===== src/rtl/sseg_scanner.sv =====
// rtl/sseg_scanner.sv - multiplexed seven-segment scanner with double buffering, guard interval and PWM dimming
module sseg_scanner #(
    parameter int NUM_DIGITS = 4,
    parameter int PRESCALE   = 100000,
    parameter int GUARD      = 64,
    parameter int BRIGHT_W   = 4
) (
    input  logic                    clk,
    input  logic                    rst_n,
    input  logic [4*NUM_DIGITS-1:0] digits,
    input  logic [NUM_DIGITS-1:0]   dp,
    input  logic [NUM_DIGITS-1:0]   digit_en,
    input  logic                    load,
    input  logic [BRIGHT_W-1:0]     brightness,
    output logic [NUM_DIGITS-1:0]   sseg_sel,
    output logic [7:0]              sseg_sig,
    output logic                    frame_tick
);

    // Counter widths never collapse to zero so single-digit builds still elaborate.
    localparam int PRE_W = (PRESCALE > 1) ? $clog2(PRESCALE) : 1;
    localparam int IDX_W = (NUM_DIGITS > 1) ? $clog2(NUM_DIGITS) : 1;

    localparam logic [PRE_W-1:0] PRE_LAST = PRE_W'(PRESCALE - 1);
    localparam logic [PRE_W-1:0] GUARD_V  = PRE_W'(GUARD);
    localparam logic [IDX_W-1:0] IDX_LAST = IDX_W'(NUM_DIGITS - 1);

    // Scan position and PWM phase.
    logic [PRE_W-1:0]    pre_cnt;
    logic [IDX_W-1:0]    idx;
    logic [BRIGHT_W-1:0] pwm_cnt;
    logic [BRIGHT_W-1:0] bright_q;

    // Pending buffer (written by load) and active buffer (what is on the glass).
    logic [4*NUM_DIGITS-1:0] dig_pend;
    logic [NUM_DIGITS-1:0]   dp_pend;
    logic [NUM_DIGITS-1:0]   en_pend;
    logic                    pend;
    logic [4*NUM_DIGITS-1:0] dig_act;
    logic [NUM_DIGITS-1:0]   dp_act;
    logic [NUM_DIGITS-1:0]   en_act;

    // Combinational view of the current slot.
    logic                  pre_wrap;
    logic                  frame_wrap;
    logic [3:0]            cur_dig;
    logic                  cur_dp;
    logic                  cur_en;
    logic                  duty_on;
    logic                  lit;
    logic [NUM_DIGITS-1:0] sel_next;
    logic [7:0]            sig_next;

    // Hex nibble to active-high gfedcba pattern.
    function automatic logic [6:0] hex_to_seg(input logic [3:0] h);
        logic [6:0] s;
        case (h)
            4'h0:    s = 7'h3F;
            4'h1:    s = 7'h06;
            4'h2:    s = 7'h5B;
            4'h3:    s = 7'h4F;
            4'h4:    s = 7'h66;
            4'h5:    s = 7'h6D;
            4'h6:    s = 7'h7D;
            4'h7:    s = 7'h07;
            4'h8:    s = 7'h7F;
            4'h9:    s = 7'h6F;
            4'hA:    s = 7'h77;
            4'hB:    s = 7'h7C;
            4'hC:    s = 7'h39;
            4'hD:    s = 7'h5E;
            4'hE:    s = 7'h79;
            default: s = 7'h71;
        endcase
        return s;
    endfunction

    // Slot and frame boundary detection.
    always_comb begin
        pre_wrap   = (pre_cnt == PRE_LAST);
        frame_wrap = pre_wrap && (idx == IDX_LAST);
    end

    // Prescaler and digit index: idx steps once per slot and wraps after the last digit.
    always_ff @(posedge clk or negedge rst_n) begin
        if (!rst_n) begin
            pre_cnt <= '0;
            idx     <= '0;
        end else if (pre_wrap) begin
            pre_cnt <= '0;
            idx     <= (idx == IDX_LAST) ? '0 : idx + IDX_W'(1);
        end else begin
            pre_cnt <= pre_cnt + PRE_W'(1);
        end
    end

    // Free-running PWM phase and a plain one-cycle brightness sample.
    always_ff @(posedge clk or negedge rst_n) begin
        if (!rst_n) begin
            pwm_cnt  <= '0;
            bright_q <= '0;
        end else begin
            pwm_cnt  <= pwm_cnt + BRIGHT_W'(1);
            bright_q <= brightness;
        end
    end

    // Pending buffer: every load overwrites it, so the last load before a frame wrap wins.
    always_ff @(posedge clk or negedge rst_n) begin
        if (!rst_n) begin
            dig_pend <= '0;
            dp_pend  <= '0;
            en_pend  <= '0;
        end else if (load) begin
            dig_pend <= digits;
            dp_pend  <= dp;
            en_pend  <= digit_en;
        end
    end

    // Commit at frame wrap only; a load landing on the wrap cycle bypasses the pending stage.
    always_ff @(posedge clk or negedge rst_n) begin
        if (!rst_n) begin
            dig_act <= '0;
            dp_act  <= '0;
            en_act  <= '0;
            pend    <= 1'b0;
        end else if (frame_wrap && load) begin
            dig_act <= digits;
            dp_act  <= dp;
            en_act  <= digit_en;
            pend    <= 1'b0;
        end else if (frame_wrap && pend) begin
            dig_act <= dig_pend;
            dp_act  <= dp_pend;
            en_act  <= en_pend;
            pend    <= 1'b0;
        end else if (load) begin
            pend    <= 1'b1;
        end
    end

    // Pick the active digit, decimal point and enable for the slot being scanned.
    always_comb begin
        cur_dig = '0;
        cur_dp  = 1'b0;
        cur_en  = 1'b0;
        for (int i = 0; i < NUM_DIGITS; i++) begin
            if (idx == IDX_W'(i)) begin
                cur_dig = dig_act[4*i +: 4];
                cur_dp  = dp_act[i];
                cur_en  = en_act[i];
            end
        end
    end

    // Lit decision: past the guard interval, digit enabled, and inside the PWM on-window.
    always_comb begin
        duty_on = (&bright_q) || ((|bright_q) && (pwm_cnt < bright_q));
        lit     = (pre_cnt >= GUARD_V) && cur_en && duty_on;
    end

    // Active-low anode and segment values for the next cycle.
    always_comb begin
        for (int i = 0; i < NUM_DIGITS; i++) begin
            sel_next[i] = !(lit && (idx == IDX_W'(i)));
        end
        sig_next = lit ? ~{cur_dp, hex_to_seg(cur_dig)} : 8'hFF;
    end

    // Output registers: one cycle behind the scan state, blank on reset.
    always_ff @(posedge clk or negedge rst_n) begin
        if (!rst_n) begin
            sseg_sel   <= '1;
            sseg_sig   <= 8'hFF;
            frame_tick <= 1'b0;
        end else begin
            sseg_sel   <= sel_next;
            sseg_sig   <= sig_next;
            frame_tick <= frame_wrap;
        end
    end

endmodule


===== config.mk =====
export PLATFORM = asap7
export DESIGN_NAME = sseg_scanner
export DESIGN_NICKNAME = d
export VERILOG_FILES = /design/src/rtl/sseg_scanner.sv
export SDC_FILE = /design/constraint.sdc
export NUM_CORES = 1
export LEC_CHECK = 0
export ABC_AREA = 1
export ABC_CLOCK_PERIOD_IN_PS = 605
export BUFFER_PORTS_ARGS = -buffer_cell BUFx4_ASAP7_75t_R
export CORE_MARGIN = 1.5
export CORE_UTILIZATION = 60
export CORNER = WC
export DETAILED_ROUTE_END_ITERATION = 7
export GPL_TIMING_DRIVEN = 1
export PLACE_DENSITY = 0.94
export SETUP_SLACK_MARGIN = 20.0
export SLEW_MARGIN = 20
export SYNTH_ARGS = -nofsm -noshare
export SYNTH_HDL_FRONTEND = slang
export SYNTH_SLANG_ARGS = --single-unit
export TNS_END_PERCENT = 50

===== constraint.sdc =====
# times in ps, capacitances in fF
create_clock -name clk -period 605 [get_ports clk]
set_clock_uncertainty 20 [all_clocks]
set_input_delay 30.25 -clock clk [delete_from_list [all_inputs] [get_ports clk]]
set_output_delay 30.25 -clock clk [all_outputs]
set_load 0.5 [all_outputs]

* Word level (Yosys, flattened, before mapping) *
Memories as Yosys holds them, arrays and structs flattened.
Index checks and enable logic that the tools add are counted.

operators by class
  add/subtract/negate cells = 3
  $lt $le $gt $ge = 2
  equal/unequal tests = 4
  muxes and demuxes = 24
  bitwise operators = 1
  reduce and logical (&&, ||, !) cells = 20

operators with widths
  cell                                                                                  number
  16-bit two-way mux                                                                    2
  4-bit two-way mux                                                                     8
  17-bit by 1-bit adder with 17-bit output, second input constant                       1
  17-bit equality test, second input constant                                           1
  17-bit by 7-bit greater-or-equal comparator with 1-bit output, second input constant  1
  17-bit two-way mux                                                                    1
  1-bit two-way mux                                                                     11
  1-bit logical AND                                                                     10
  8-bit two-way mux                                                                     1
  8-bit NOT                                                                             1
  4-bit by 1-bit adder with 4-bit output, second input constant                         1
  2-bit equality test, second input constant                                            2
  1-bit zero test                                                                       4
  4-bit less-than comparator                                                            1
  4-bit AND reduction                                                                   1
  4-bit OR reduction                                                                    1
  3-bit nonzero test                                                                    1
  2-bit by 1-bit adder with 2-bit output, second input constant                         1
  2-bit by 1-bit equality test with 1-bit output, second input constant                 1
  2-bit zero test                                                                       1
  2-bit two-way mux                                                                     1
  2-bit nonzero test                                                                    1
  1-bit logical OR                                                                      1

storage, ports and cells
  register bits after elaboration = 89
  memory bits (read-only) = 112
  bits of input ports = 31
  memories = 1

memories
  name              depth  bits a word  read ports  clocked after memory_dff  write ports  RTL line  source
  (name not given)  16     7            1           0                         0            57        case (h)

* Logic depth before layout (Yosys ltp) *
Gate-level depths: netlist of the first run.

  word-level depth = 9
  depth in mapped cells = 10
  gate-level depth less buffers = 9

* Least setup slack after synthesis of the first run *
No wires, ideal clock.

  path kind = reg2reg
  from = reg idx[1]
  to = reg sseg_sig[3]
  arrival = 384.9 ps
  required time = 549.1 ps
  slack = 164.1 ps
  stages on the path, launching flop included = 11
  buffers on the path = 2
  clock period less this slack = 440.9 ps
  path through = DFFASRHQNx1 -> BUFx12f -> INVx4 -> NOR2x2 -> AOI22x1 -> AO21x1 -> BUFx2 -> INVx2 -> AOI21x1 -> NAND2x1 -> NAND2x2

on the way
  word-level cells in the longest chain between the ends = 8
  elaborated cells on any way between the ends = 17
  classes of those cells = eq/ne: 3; mux: 9; bitwise: 1; reduce/logical: 3; memory: 1

ends and longest elaborated chain
  what                                                                  RTL line  source
  start: declaration                                                    30        logic [IDX_W-1:0] idx;
  start signal: assignment                                              91        idx <= (idx == IDX_LAST) ? '0 : idx + IDX_W'(1);
  2-bit zero test                                                       149       if (idx == IDX_W'(i)) begin
  4-bit two-way mux or 1-bit two-way mux (tied branches) (4 in series)  149
  memory 16 x 7 bit or 1-bit logical AND (tied branches)                --
  8-bit NOT or 1-bit logical AND (tied branches)                        168, 160
  8-bit two-way mux *                                                   168       sig_next = lit ? ~{cur_dp, hex_to_seg(cur_dig)} : 8'hFF;
  named net sig_next[3]                                                 52        logic [7:0] sig_next;
  end signal: assignment                                                179       sseg_sig <= sig_next;
  end: declaration                                                      16        output logic [7:0] sseg_sig,

The timed path passes the listed nets; every way through them passes the cells marked *.
A chain may end at the register's enable or synchronous reset.

* Worst setup path in the final report of the first run *
  from = reg pre_cnt[16]
  to = reg dig_act[7]

on the way
  word-level cells in the longest chain between the ends = 4
  elaborated cells on any way between the ends = 6
  classes of those cells = eq/ne: 1; mux: 1; reduce/logical: 4

ends and longest elaborated chain
  what                                                      RTL line  source
  start: declaration                                        29        logic [PRE_W-1:0] pre_cnt;
  start signal: assignment                                  93        pre_cnt <= pre_cnt + PRE_W'(1);
  17-bit equality test *                                    80        pre_wrap = (pre_cnt == PRE_LAST);
  1-bit logical AND *                                       81        frame_wrap = pre_wrap && (idx == IDX_LAST);
  1-bit logical AND (on tied branches)                      128, 133
  16-bit two-way mux or 2-bit nonzero test (tied branches)  --
  end signal: assignment                                    129       dig_act <= digits;
  end signal: assignment                                    134       dig_act <= dig_pend;
  end: declaration                                          39        logic [4*NUM_DIGITS-1:0] dig_act;

Mark *: on every way between the ends. The rest lies on a longest branch, timed or not.

==> results.md, run 1 <==
* Placeable Area at 109 um2
* GRT Overall Usage at 9.27%
* Root buffer cell: BUFx2
* Layout cell share with drive strength beyond 1 at 33.2%
* RSZ-0062 raised after global routing: no
* Final min period at 545 ps
* Status: complete, no violations
* WL final at 1320 um
* Worst Reg2Reg Path Length in Cells at 8
* Critical path, cell by cell: INVx1 > AND3x1 > NAND2x1 > INVx2 > NAND3x1 > NOR2x1 > NOR2x1 > AOI21x1
* Yosys warnings at 1
* Die Area at 185 um2
* Die height at 13.6 um
* Fin util at 79.6%
* IR Drop Worst-Case VDD at 1960 uV
* Area growth syn-to-layout at 27.9%
* Fin. Hold Viols at 0
* P_leak at 919 nW
* Delay of the slowest critical-path stage at 122 ps
* Count leader, synth: DFFASRHQNx1
* CTS tree: done
* Area leader, netlist: DFFASRHQNx1
* Final ANT Viol Nets at 0
* Main area contributors after synthesis: DFFASRHQNx1, OAI21x1, NOR2x1
* FFs w/ async S/R, synth at 100%
* Rel. slew slack at 25.0%
* Num CTS Buffers at 9
* H-tree levels at 3
* Port buffer count at 43
* Detailed Place HPWL at 819 um
* Worst Path Max Fanout at 14
* Row count at 38
* Crit Path Class: flip-flop to flip-flop
* Nets@finish at 719
* R2r setup slk at 60 ps
* Power per Cell Area at 2490 nW/um2
* Crit. path cell count at 8
* MaxCap Viol Count at 0
* CP required at 658 ps
* Top cells by count, synth: DFFASRHQNx1, INVx1, OAI21x1
* Syn Area/Cell at 0.151 um2
* WL/cell at 1.72 um
* Highest Clock Rate at 1830 MHz
* Final Max Slew Viols at 0
* Sequential area share after synthesis at 49.9%
* Remaining Overflow, GRT at 0
* DRC Markers at 0
* Vias post-DR at 4776
* Vias per inst at 6.21
* Synth Instances at 446
* Starting DRT DRC Count at 75
* RD Place Congestion at 0.540
* CTS Sinks at 89
* Slew at the pin with the worst max-slew slack at 240 ps
* Synth cell types at 29
* Seq cells post-synth at 89
* DR pass1 iterations at 6
* Initial core utilization at 62.2%
* Later-pin clock latency in the skew report at 110 ps
* # setup viols final at 0
* Clock buffer depth at 2
* Worst Setup End Kind: flip-flop
* Setup_tns at 0 ps
* ANT cells at 0
* Io pins at 44
* CP bufs+invs at 2
* First-pass GRT wire length at 2200 um
* CP dominant cell by count: NOR2x1
* Cell area after synthesis at 67.6 um2
* Worst setup SP type: flip-flop
* Post-synth top area share at 49.9%
* Die Width at 13.6 um
* Top_reg_cell synth: DFFASRHQNx1
* Final period utilization at 90.1%
* Hold_ws at 6.35 ps
* CP delay by family, top: simple AND/OR/NAND/NOR gates
* Hold crit path type: input port to async pin
* CP Data Arrival Time at 598 ps
* Worst-path clk slew at 73 ps
* Slowest stage cell on the critical path: DFFASRHQNx1
* Largest net degree at the start of global routing at 60
* Vias in the first global route at 4679
[worst register-to-register path: cells and delay by family, from the launching register on]
| kind | cells | stage delay [ps] |
|---|---|---|
| buffers and inverters | 2 | 64 |
| DFF | 1 | 122 |
| AOI/OAI and AO/OA | 1 | 31 |
| and+or+nand+nor | 5 | 276 |
[path summary, 6_finish.rpt]
| kind | start | endpoint |
|---|---|---|
| min reg2reg | pwm_cnt[0] | pwm_cnt[0] |
| max in group asynchronous | rst_n | sseg_sel[3] |
| max reg2reg | pre_cnt[16] | dig_act[7] |
| min | rst_n | en_pend[1] |
| min in group clk | digits[15] | dig_act[15] |
| max | pre_cnt[16] | dig_act[7] |
[registers in the layout (all words and copies together), names as in the netlist, 8 cells and up]
| signal | cells |
|---|---|
| pre_cnt | 17 |
| dig_act | 16 |
| sseg_sig | 8 |
| dig_pend | 16 |
[through the flow]
step	area [um2]	std cells	setup WS (ps)	power, mW
after global routing	86.4	769	42.7	0.222
after CTS	85.6	763	29.2	0.214
after global placement	76.3	642	66.8	0.131
final	86.4	769	59.8	0.215
after floorplan	71.4	534	164	0.123
after detailed placement	76.3	642	49.1	0.132
[logic make-up after synthesis]
family | after synthesis | share of synthesized area, %
xor gates and xnor gates | 14 | 3.32
buffers and inverters | 85 | 7.66
AOI/OAI and AO/OA | 124 | 19.9
other | 1 | 0.0647
and+or+nand+nor | 133 | 19.2
DFF | 89 | 49.9
[final cells by class]
cell class                      instances  area (um2)
Sequential cell                        89        33.7
Multi-Input combinational cell        271        28.6
Fill cell                             438        22.2
Timing Repair Buffer                  158        13.2
Tie cell                               89        3.89
Inverter                               70        3.21
Tap cell                               76        2.22
Clock buffer                           12        1.11
Clock inverter                          4       0.423
[metal layers]
metal  up-vias  track usage, %  part of all wire [%]  routed length, um
M1        1814               -                     -                  -
M2        2585            18.9                    31                410
M3         335            20.6                    55                731
M4          42            3.05                    11                140
M5           0            2.56                   3.0                 39
M6           0               0                     0                  0
M7           -               0                     0                  0
[placed cells by master (no fill, tap or decap), types with 4 or more instances in the layout]
master,instances
AO21x1,40
OAI21x1,45
OA21x2,4
BUFx4,43
NAND2x1,33
XOR2x2,14
AOI22x1,4
INVx2,7
BUFx2,121
AND2x2,21
AOI21x1,29
AND4x1,4
DFFASRHQNx1,89
INVx1,62
AND3x1,12
NOR2x1,43
TIEHIx1,89
OR3x1,7
[where the power goes]
group	internal, mW	total (mW)	leakage (nW)	switching, mW
Clock	0.0266	0.0744	24.4	0.0478
Sequential	0.103	0.106	218	0.00272
Combinational	0.0171	0.0345	676	0.0167
Total	0.147	0.215	919	0.0672
[timing repair]
action | in CTS | in global routing
hold buffers | 105 | 2
endpoints found under the setup margin | 0 | 1
setup buffers | 0 | 2
endpoints found under the hold margin | 123 | 8
No activity file was read; power rests on OpenSTA's default activity.
==> run 2: changes to the inputs <==
--- a/config.mk
+++ b/config.mk
@@ -12,8 +12,9 @@
 export CORE_UTILIZATION = 60
 export CORNER = WC
 export DETAILED_ROUTE_END_ITERATION = 7
-export GPL_TIMING_DRIVEN = 1
+export GPL_TIMING_DRIVEN = 0
 export PLACE_DENSITY = 0.94
+export RECOVER_POWER = 100
 export SETUP_SLACK_MARGIN = 20.0
 export SLEW_MARGIN = 20
 export SYNTH_ARGS = -nofsm -noshare
==> run 2 against run 1 <==
- the flow now finishes with violations (slew limit)
- sequential cell count did not move
- core utilization decreased by 0.20 points
- cell area shrank 0.25%
- clock power decreased by 10%
- first-iteration DRC count is 2.7% lower
- critical path type unchanged
- highest routed layer unchanged
==> results.md, run 2 (synthesis gave the netlist of run 1 again) <==
* Starting DRT DRC Count at 73 (was 75)
* Multi-input combinational cell area at 28.4 um2 (was 28.6 um2)
* CP bufs+invs at 4 (was 2)
* Registers with the most flip-flops: pre_cnt (17), dig_act (16), dig_pend (16) (unchanged)
* Max reg flops at 17 (unchanged)
* CP required at 660 ps (was 658 ps)
* Cts hold-fix bufs at 104 (was 105)
* Storage cell area at 33.7 um2 (unchanged)
* First-pass GRT wire length at 2130 um (was 2200 um)
* Commonest non-fill, non-tap cell in the layout: BUFx2 (unchanged)
* Dpl cell area at 78.0 um2 (was 76.3 um2)
* GRT Overall Usage at 8.84% (was 9.27%)
* Vias per inst at 6.20 (was 6.21)
* Worst setup SP type: flip-flop (unchanged)
* DRT M2 WL at 428 um (was 410 um)
* Largest net degree at the start of global routing at 78 (was 60)
* Later-pin clock latency in the skew report at 101 ps (was 110 ps)
* Worst Path Max Fanout at 10 (was 14)
* Pint at 0.144 mW (was 0.147 mW)
* IR Drop Worst-Case VDD at 1550 uV (was 1960 uV)
* Highest Clock Rate at 1840 MHz (was 1830 MHz)
* DRC Markers at 0 (unchanged)
* Critical path, cell by cell: BUFx2 > NOR2x1 > BUFx12f > AOI21x1 > AO21x1 > BUFx2 > INVx1 > AOI21x1 > NAND2x1 > NAND2x2 (was INVx1 > AND3x1 > NAND2x1 > INVx2 > NAND3x1 > NOR2x1 > NOR2x1 > AOI21x1)
* Fin. Hold Viols at 0 (unchanged)
* # setup viols final at 0 (unchanged)
* Psw at 0.0619 mW (was 0.0672 mW)
* Power per Cell Area at 2400 nW/um2 (was 2490 nW/um2)
* RD Place Congestion at 0.543 (was 0.540)
* Placeable Area at 109 um2 (unchanged)
* Layout cell share with drive strength beyond 1 at 32.5% (was 33.2%)
* Die Width at 13.6 um (unchanged)
* Num CTS Buffers at 9 (unchanged)
* DR pass1 iterations at 4 (was 6)
* P_leak at 926 nW (was 919 nW)
* Port buffer count at 43 (unchanged)
* Worst Setup End Kind: flip-flop (unchanged)
* Root buffer cell: BUFx2 (unchanged)
* Clk network pwr share at 32.3% (was 34.6%)
* Status: finished, violations left (was complete, no violations)
* Detailed Place HPWL at 856 um (was 819 um)
* Initial core utilization at 62.2% (unchanged)
* Final ANT Viol Nets at 0 (unchanged)
* Setup Buffers After CTS at 0 (unchanged)
* Worst-path clk slew at 63 ps (was 73 ps)
* Vias post-DR at 4788 (was 4776)
* Sequential share of power at 51.4% (was 49.4%)
* Most flop-heavy register: pre_cnt (unchanged)
* CTS Sinks at 89 (unchanged)
* CP Data Arrival Time at 599 ps (was 598 ps)
* ANT cells at 0 (unchanged)
* WL final at 1260 um (was 1320 um)
* Hold crit path type: input port to flip-flop (was input port to async pin)
* Hold_ws at 9.09 ps (was 6.35 ps)
* Delay of the slowest critical-path stage at 95 ps (was 122 ps)
* H-tree levels at 3 (unchanged)
* Nets@finish at 723 (was 719)
* Die Area at 185 um2 (unchanged)
* Setup_tns at 0 ps (unchanged)
* Die height at 13.6 um (unchanged)
* Slew at the pin with the worst max-slew slack at 529 ps (was 240 ps)
* Io pins at 44 (unchanged)
* Fillers at 451 (was 438)
* CTS tree: done (unchanged)
* Final Cell Area at 86.2 um2 (was 86.4 um2)
* M3 Wirelength at 682 um (was 731 um)
* Final Max Slew Viols at 78 (was 0)
* Placed Cells at 653 (was 642)
* Row count at 38 (unchanged)
* DR WL M4 at 129 um (was 140 um)
* Final period utilization at 89.9% (was 90.1%)
* Clock buffer depth at 2 (unchanged)
* CP delay by family, top: buffers and inverters (was simple AND/OR/NAND/NOR gates)
* Gate power share at 16.3% (was 16.0%)
* RSZ-0062 raised after global routing: no (unchanged)
* Crit Path Class: flip-flop to flip-flop (unchanged)
* Vias in the first global route at 4661 (was 4679)
* Switching fraction of total power at 29.9% (was 31.2%)
* WL/cell at 1.64 um (was 1.72 um)
* Most frequent cells in the layout: BUFx2, DFFASRHQNx1, TIEHIx1 (unchanged)
* Slowest stage cell on the critical path: DFFASRHQNx1 (unchanged)
* Final min period at 544 ps (was 545 ps)
* MaxCap Viol Count at 0 (unchanged)
* Final cell count without fillers at 772 (was 769)
* Rel. slew slack at -65.3% (was 25.0%)
* Failing checks: slew limit
* Area growth syn-to-layout at 27.6% (was 27.9%)
* Remaining Overflow, GRT at 0 (unchanged)
## run 2: changes by cell type in the layout (fill, tap and decap cells not counted), sizes merged
cell	before	now
BUF	170	175
INV	74	72
## run 2: path summary, 6_finish.rpt
check                           startpoint  slack (ps)  cells after the start           to
worst max-delay path                idx[0]          61                     10  sseg_sig[3]
worst min-delay path                  load           9                      5   en_pend[0]
worst max register to register      idx[0]          61                     10  sseg_sig[3]
worst min register to register  pre_cnt[0]          61                      0   pre_cnt[0]
max in group asynchronous            rst_n         323                      5    dp_act[0]
min in group asynchronous            rst_n          19                      5  sseg_sig[2]
## run 2: cell type report
cell class	count	area share, %
plain buffers	15	1.79
clock buffers	13	1.34
clock inverters	2	0.186
inverters	70	3.65
multi-input cells	271	32.9
flip-flops and latches	89	39.1
well taps	76	2.57
tie cells	89	4.52
repair buffers	147	13.9
## run 2: layer usage
metal | up-vias | GRT usage (%) | part of all wire (%)
M7 | - | 0 | 0
M1 | 1822 | - | -
M2 | 2620 | 19.5 | 34
M5 | 0 | 2.05 | 1.8
M3 | 319 | 19.2 | 54
M4 | 27 | 2.30 | 10
M6 | 0 | 0 | 0
## run 2: worst reg2reg max path: cells and delay by family, from the launching register on
kind / cells / stage delay, ps
compound gates: 3 / 94
buf+inv: 4 / 204
flops: 1 / 95
simple gates: 3 / 105
## run 2: through the flow
stage | setup slack [ps] | util (%) | power, mW
floorplan | 164 | - | 0.123
global placement | 136 | 71.8 | 0.132
detailed placement | 125 | 71.9 | 0.132
CTS | 103 | 80.1 | 0.206
global route | 41.5 | 79.4 | 0.213
finish | 61.0 | 79.4 | 0.207
## run 2: power by group through the flow
stage                     clock, mW  combinational (mW)  sequential (mW)
final                        0.0669              0.0337            0.106
after global routing         0.0711              0.0356            0.107
after CTS                    0.0670              0.0331            0.106
after detailed placement          0              0.0227            0.110
after global placement            0              0.0223            0.109
after floorplan                   0              0.0141            0.109
==> run 3: changes to the inputs <==
--- a/config.mk
+++ b/config.mk
@@ -8,12 +8,11 @@
 export ABC_AREA = 1
 export ABC_CLOCK_PERIOD_IN_PS = 605
 export BUFFER_PORTS_ARGS = -buffer_cell BUFx4_ASAP7_75t_R
-export CORE_MARGIN = 1.5
-export CORE_UTILIZATION = 60
+export CORE_UTILIZATION = 35
 export CORNER = WC
 export DETAILED_ROUTE_END_ITERATION = 7
 export GPL_TIMING_DRIVEN = 0
-export PLACE_DENSITY = 0.94
+export PLACE_DENSITY = 0.66
 export RECOVER_POWER = 100
 export SETUP_SLACK_MARGIN = 20.0
 export SLEW_MARGIN = 20
==> run 3 against run 2 <==
- the run now ends clean
- via count fell by 7.8%
- wire length decreased by 8.9%
- sequential cell count stayed put
- clock-buffer cell count is the same
- worst setup slack gained 21 ps
- critical endpoint is now sseg_sel[0]
==> results.md, run 3 (synthesis gave the netlist of run 1 again) <==
* Fin util at 44.7% (was 79.4%)
* DRC Markers at 0 (unchanged)
* Slowest stage cell on the critical path: DFFASRHQNx1 (unchanged)
* MaxCap Viol Count at 0 (unchanged)
* Placed Cells at 681 (was 653)
* Layout cell share with drive strength beyond 1 at 29.5% (was 32.5%)
* Critical path, cell by cell: BUFx2 > NOR2x1 > BUFx12f > AOI22x1 > OAI21x1 > NOR2x1 > NAND2x1 > INVx1 > NAND2x1 (was BUFx2 > NOR2x1 > BUFx12f > AOI21x1 > AO21x1 > BUFx2 > INVx1 > AOI21x1 > NAND2x1 > NAND2x2)
* Largest net degree at the start of global routing at 38 (was 78)
* H-tree levels at 3 (unchanged)
* Vias post-DR at 4416 (was 4788)
* Final min period at 523 ps (was 544 ps)
* Detailed Place HPWL at 865 um (was 856 um)
* Area growth syn-to-layout at 25.9% (was 27.6%)
* ANT cells at 0 (unchanged)
* Power per Cell Area at 2520 nW/um2 (was 2400 nW/um2)
* First-pass GRT wire length at 2010 um (was 2130 um)
* M3 Wirelength at 568 um (was 682 um)
* Row count at 51 (was 38)
* Die Width at 15.9 um (was 13.6 um)
* Max reg flops at 17 (unchanged)
* Vias in the first global route at 4361 (was 4661)
* CP Data Arrival Time at 563 ps (was 599 ps)
* CP required at 645 ps (was 660 ps)
* Fillers at 978 (was 451)
* Setup_tns at 0 ps (unchanged)
* WL final at 1150 um (was 1260 um)
* Worst Setup End Kind: flip-flop (unchanged)
* Highest Clock Rate at 1910 MHz (was 1840 MHz)
* Worst-path clk slew at 38 ps (was 63 ps)
* CP bufs+invs at 3 (was 4)
* Slew at the pin with the worst max-slew slack at 255 ps (was 529 ps)
* Final period utilization at 86.5% (was 89.9%)
* # setup viols final at 0 (unchanged)
* Final Max Slew Viols at 0 (was 78)
* R2r setup slk at 82 ps (was 61 ps)
* GRT Overall Usage at 6.19% (was 8.84%)
* Rel. slew slack at 20.3% (was -65.3%)
* IR Drop Worst-Case VDD at 913 uV (was 1550 uV)
* Die Area at 253 um2 (was 185 um2)
* Root buffer cell: BUFx4 (was BUFx2)
* Most flop-heavy register: pre_cnt (unchanged)
* DR pass1 iterations at 4 (unchanged)
* Final ANT Viol Nets at 0 (unchanged)
* Port buffer count at 43 (unchanged)
* RD Place Congestion at 0.544 (was 0.543)
* RSZ-0062 raised after global routing: no (unchanged)
* Worst Reg2Reg Path Length in Cells at 9 (was 10)
* CP delay by family, top: buffers and inverters (unchanged)
* Crit Path Class: flip-flop to flip-flop (unchanged)
* DRT M2 WL at 467 um (was 428 um)
* Hold path cells at 5 (unchanged)
* Delay of the slowest critical-path stage at 90 ps (was 95 ps)
* Clock buffer depth at 2 (unchanged)
* Num CTS Buffers at 9 (unchanged)
* Setup Buffers After CTS at 0 (unchanged)
* Status: complete, no violations (was finished, violations left)
* Vias per inst at 5.76 (was 6.20)
* P_leak at 904 nW (was 926 nW)
* Endpoint, Worst Hold: dig_act[12] (was en_pend[0])
* Registers with the most flip-flops: pre_cnt (17), dig_act (16), dig_pend (16) (unchanged)
* Starting DRT DRC Count at 105 (was 73)
* Post-cts resize count at 0
* Remaining Overflow, GRT at 0 (unchanged)
* Nets@finish at 692 (was 723)
* CTS tree: done (unchanged)
* Hold crit path type: input port to flip-flop (unchanged)
* Final cell count without fillers at 767 (was 772)
* Placeable Area at 190 um2 (was 109 um2)
* CTS Sinks at 89 (unchanged)
* Die height at 15.9 um (was 13.6 um)
* DR WL M4 at 76 um (was 129 um)
* WL/cell at 1.50 um (was 1.64 um)
* Worst Path Max Fanout at 10 (unchanged)
* Most frequent cells in the layout: DFFASRHQNx1, TIEHIx1, BUFx2 (was BUFx2, DFFASRHQNx1, TIEHIx1)
* Later-pin clock latency in the skew report at 94 ps (was 101 ps)
* Initial core utilization at 35.5% (was 62.2%)
* Crit Reg-Reg Endpoint: sseg_sel[0] (was sseg_sig[3])
* Worst setup SP type: flip-flop (unchanged)
* Min-delay src: digits[12] (was load)
* Worst r2r src: idx[0] (unchanged)
* Io pins at 44 (unchanged)
* Fin. Hold Viols at 0 (unchanged)
## run 3: cell type report
cell class	count	area, um2	share of cell area [%]
Timing Repair Buffer	116	9.71	11.4
Tie cell	89	3.89	4.58
Buffer	15	1.55	1.82
Clock inverter	2	0.146	0.171
Tap cell	102	2.97	3.50
Inverter	70	3.16	3.72
Sequential cell	89	33.7	39.7
Multi-Input combinational cell	271	28.4	33.3
Clock buffer	13	1.52	1.78
## run 3: stage by stage
step / hold WS, ps / cell area (um2) / total power [mW] / worst slack [ps]
finish: 8.74 / 85.0 / 0.214 / 81.9
global route: 1.52 / 85.0 / 0.222 / 52.7
CTS: 0.0526 / 86.2 / 0.217 / 125
detailed placement: 28.1 / 79.4 / 0.133 / 130
global placement: 28.9 / 78.8 / 0.132 / 135
floorplan: -32.6 / 71.4 / 0.123 / 164
## run 3: tightest hold or removal path: cells and delay by family
family,cells,cell delay [ps]
buffers and inverters,3,90
AO/OA/AOI/OAI,2,31
## run 3: metal layers
layer / GRT usage [%] / share of wire (%)
M2: 14.3 / 41
M3: 12.1 / 49
M4: 1.85 / 6.6
M5: 2.16 / 3.4
M6: 0 / 0
M7: 0 / 0
## run 3: where the power goes
group          internal (mW)  total (mW)  switching (mW)
registers              0.104       0.106         0.00249
logic                 0.0134      0.0290          0.0150
clock network         0.0363      0.0786          0.0423
total                  0.153       0.214          0.0598
## run 3: worst max-delay path by stage
| stage | end | slack, ps | cells after the start | start |
|---|---|---|---|---|
| final | sseg_sel[0] | 82 | 9 | idx[0] |
| after global routing | sseg_sel[0] | 53 | 9 | idx[0] |
| after CTS | dig_act[13] | 125 | 8 | pre_cnt[12] |
| after detailed placement | dig_act[13] | 130 | 8 | pre_cnt[12] |
| after global placement | dig_act[6] | 135 | 8 | pre_cnt[8] |
| after floorplan | sseg_sig[3] | 164 | 10 | idx[1] |
## run 3: repair_timing
action | in CTS | in global routing
hold buffers | 70 | 1
endpoints found under the hold margin | 114 | 7
setup endpoints to repair | 0 | 0
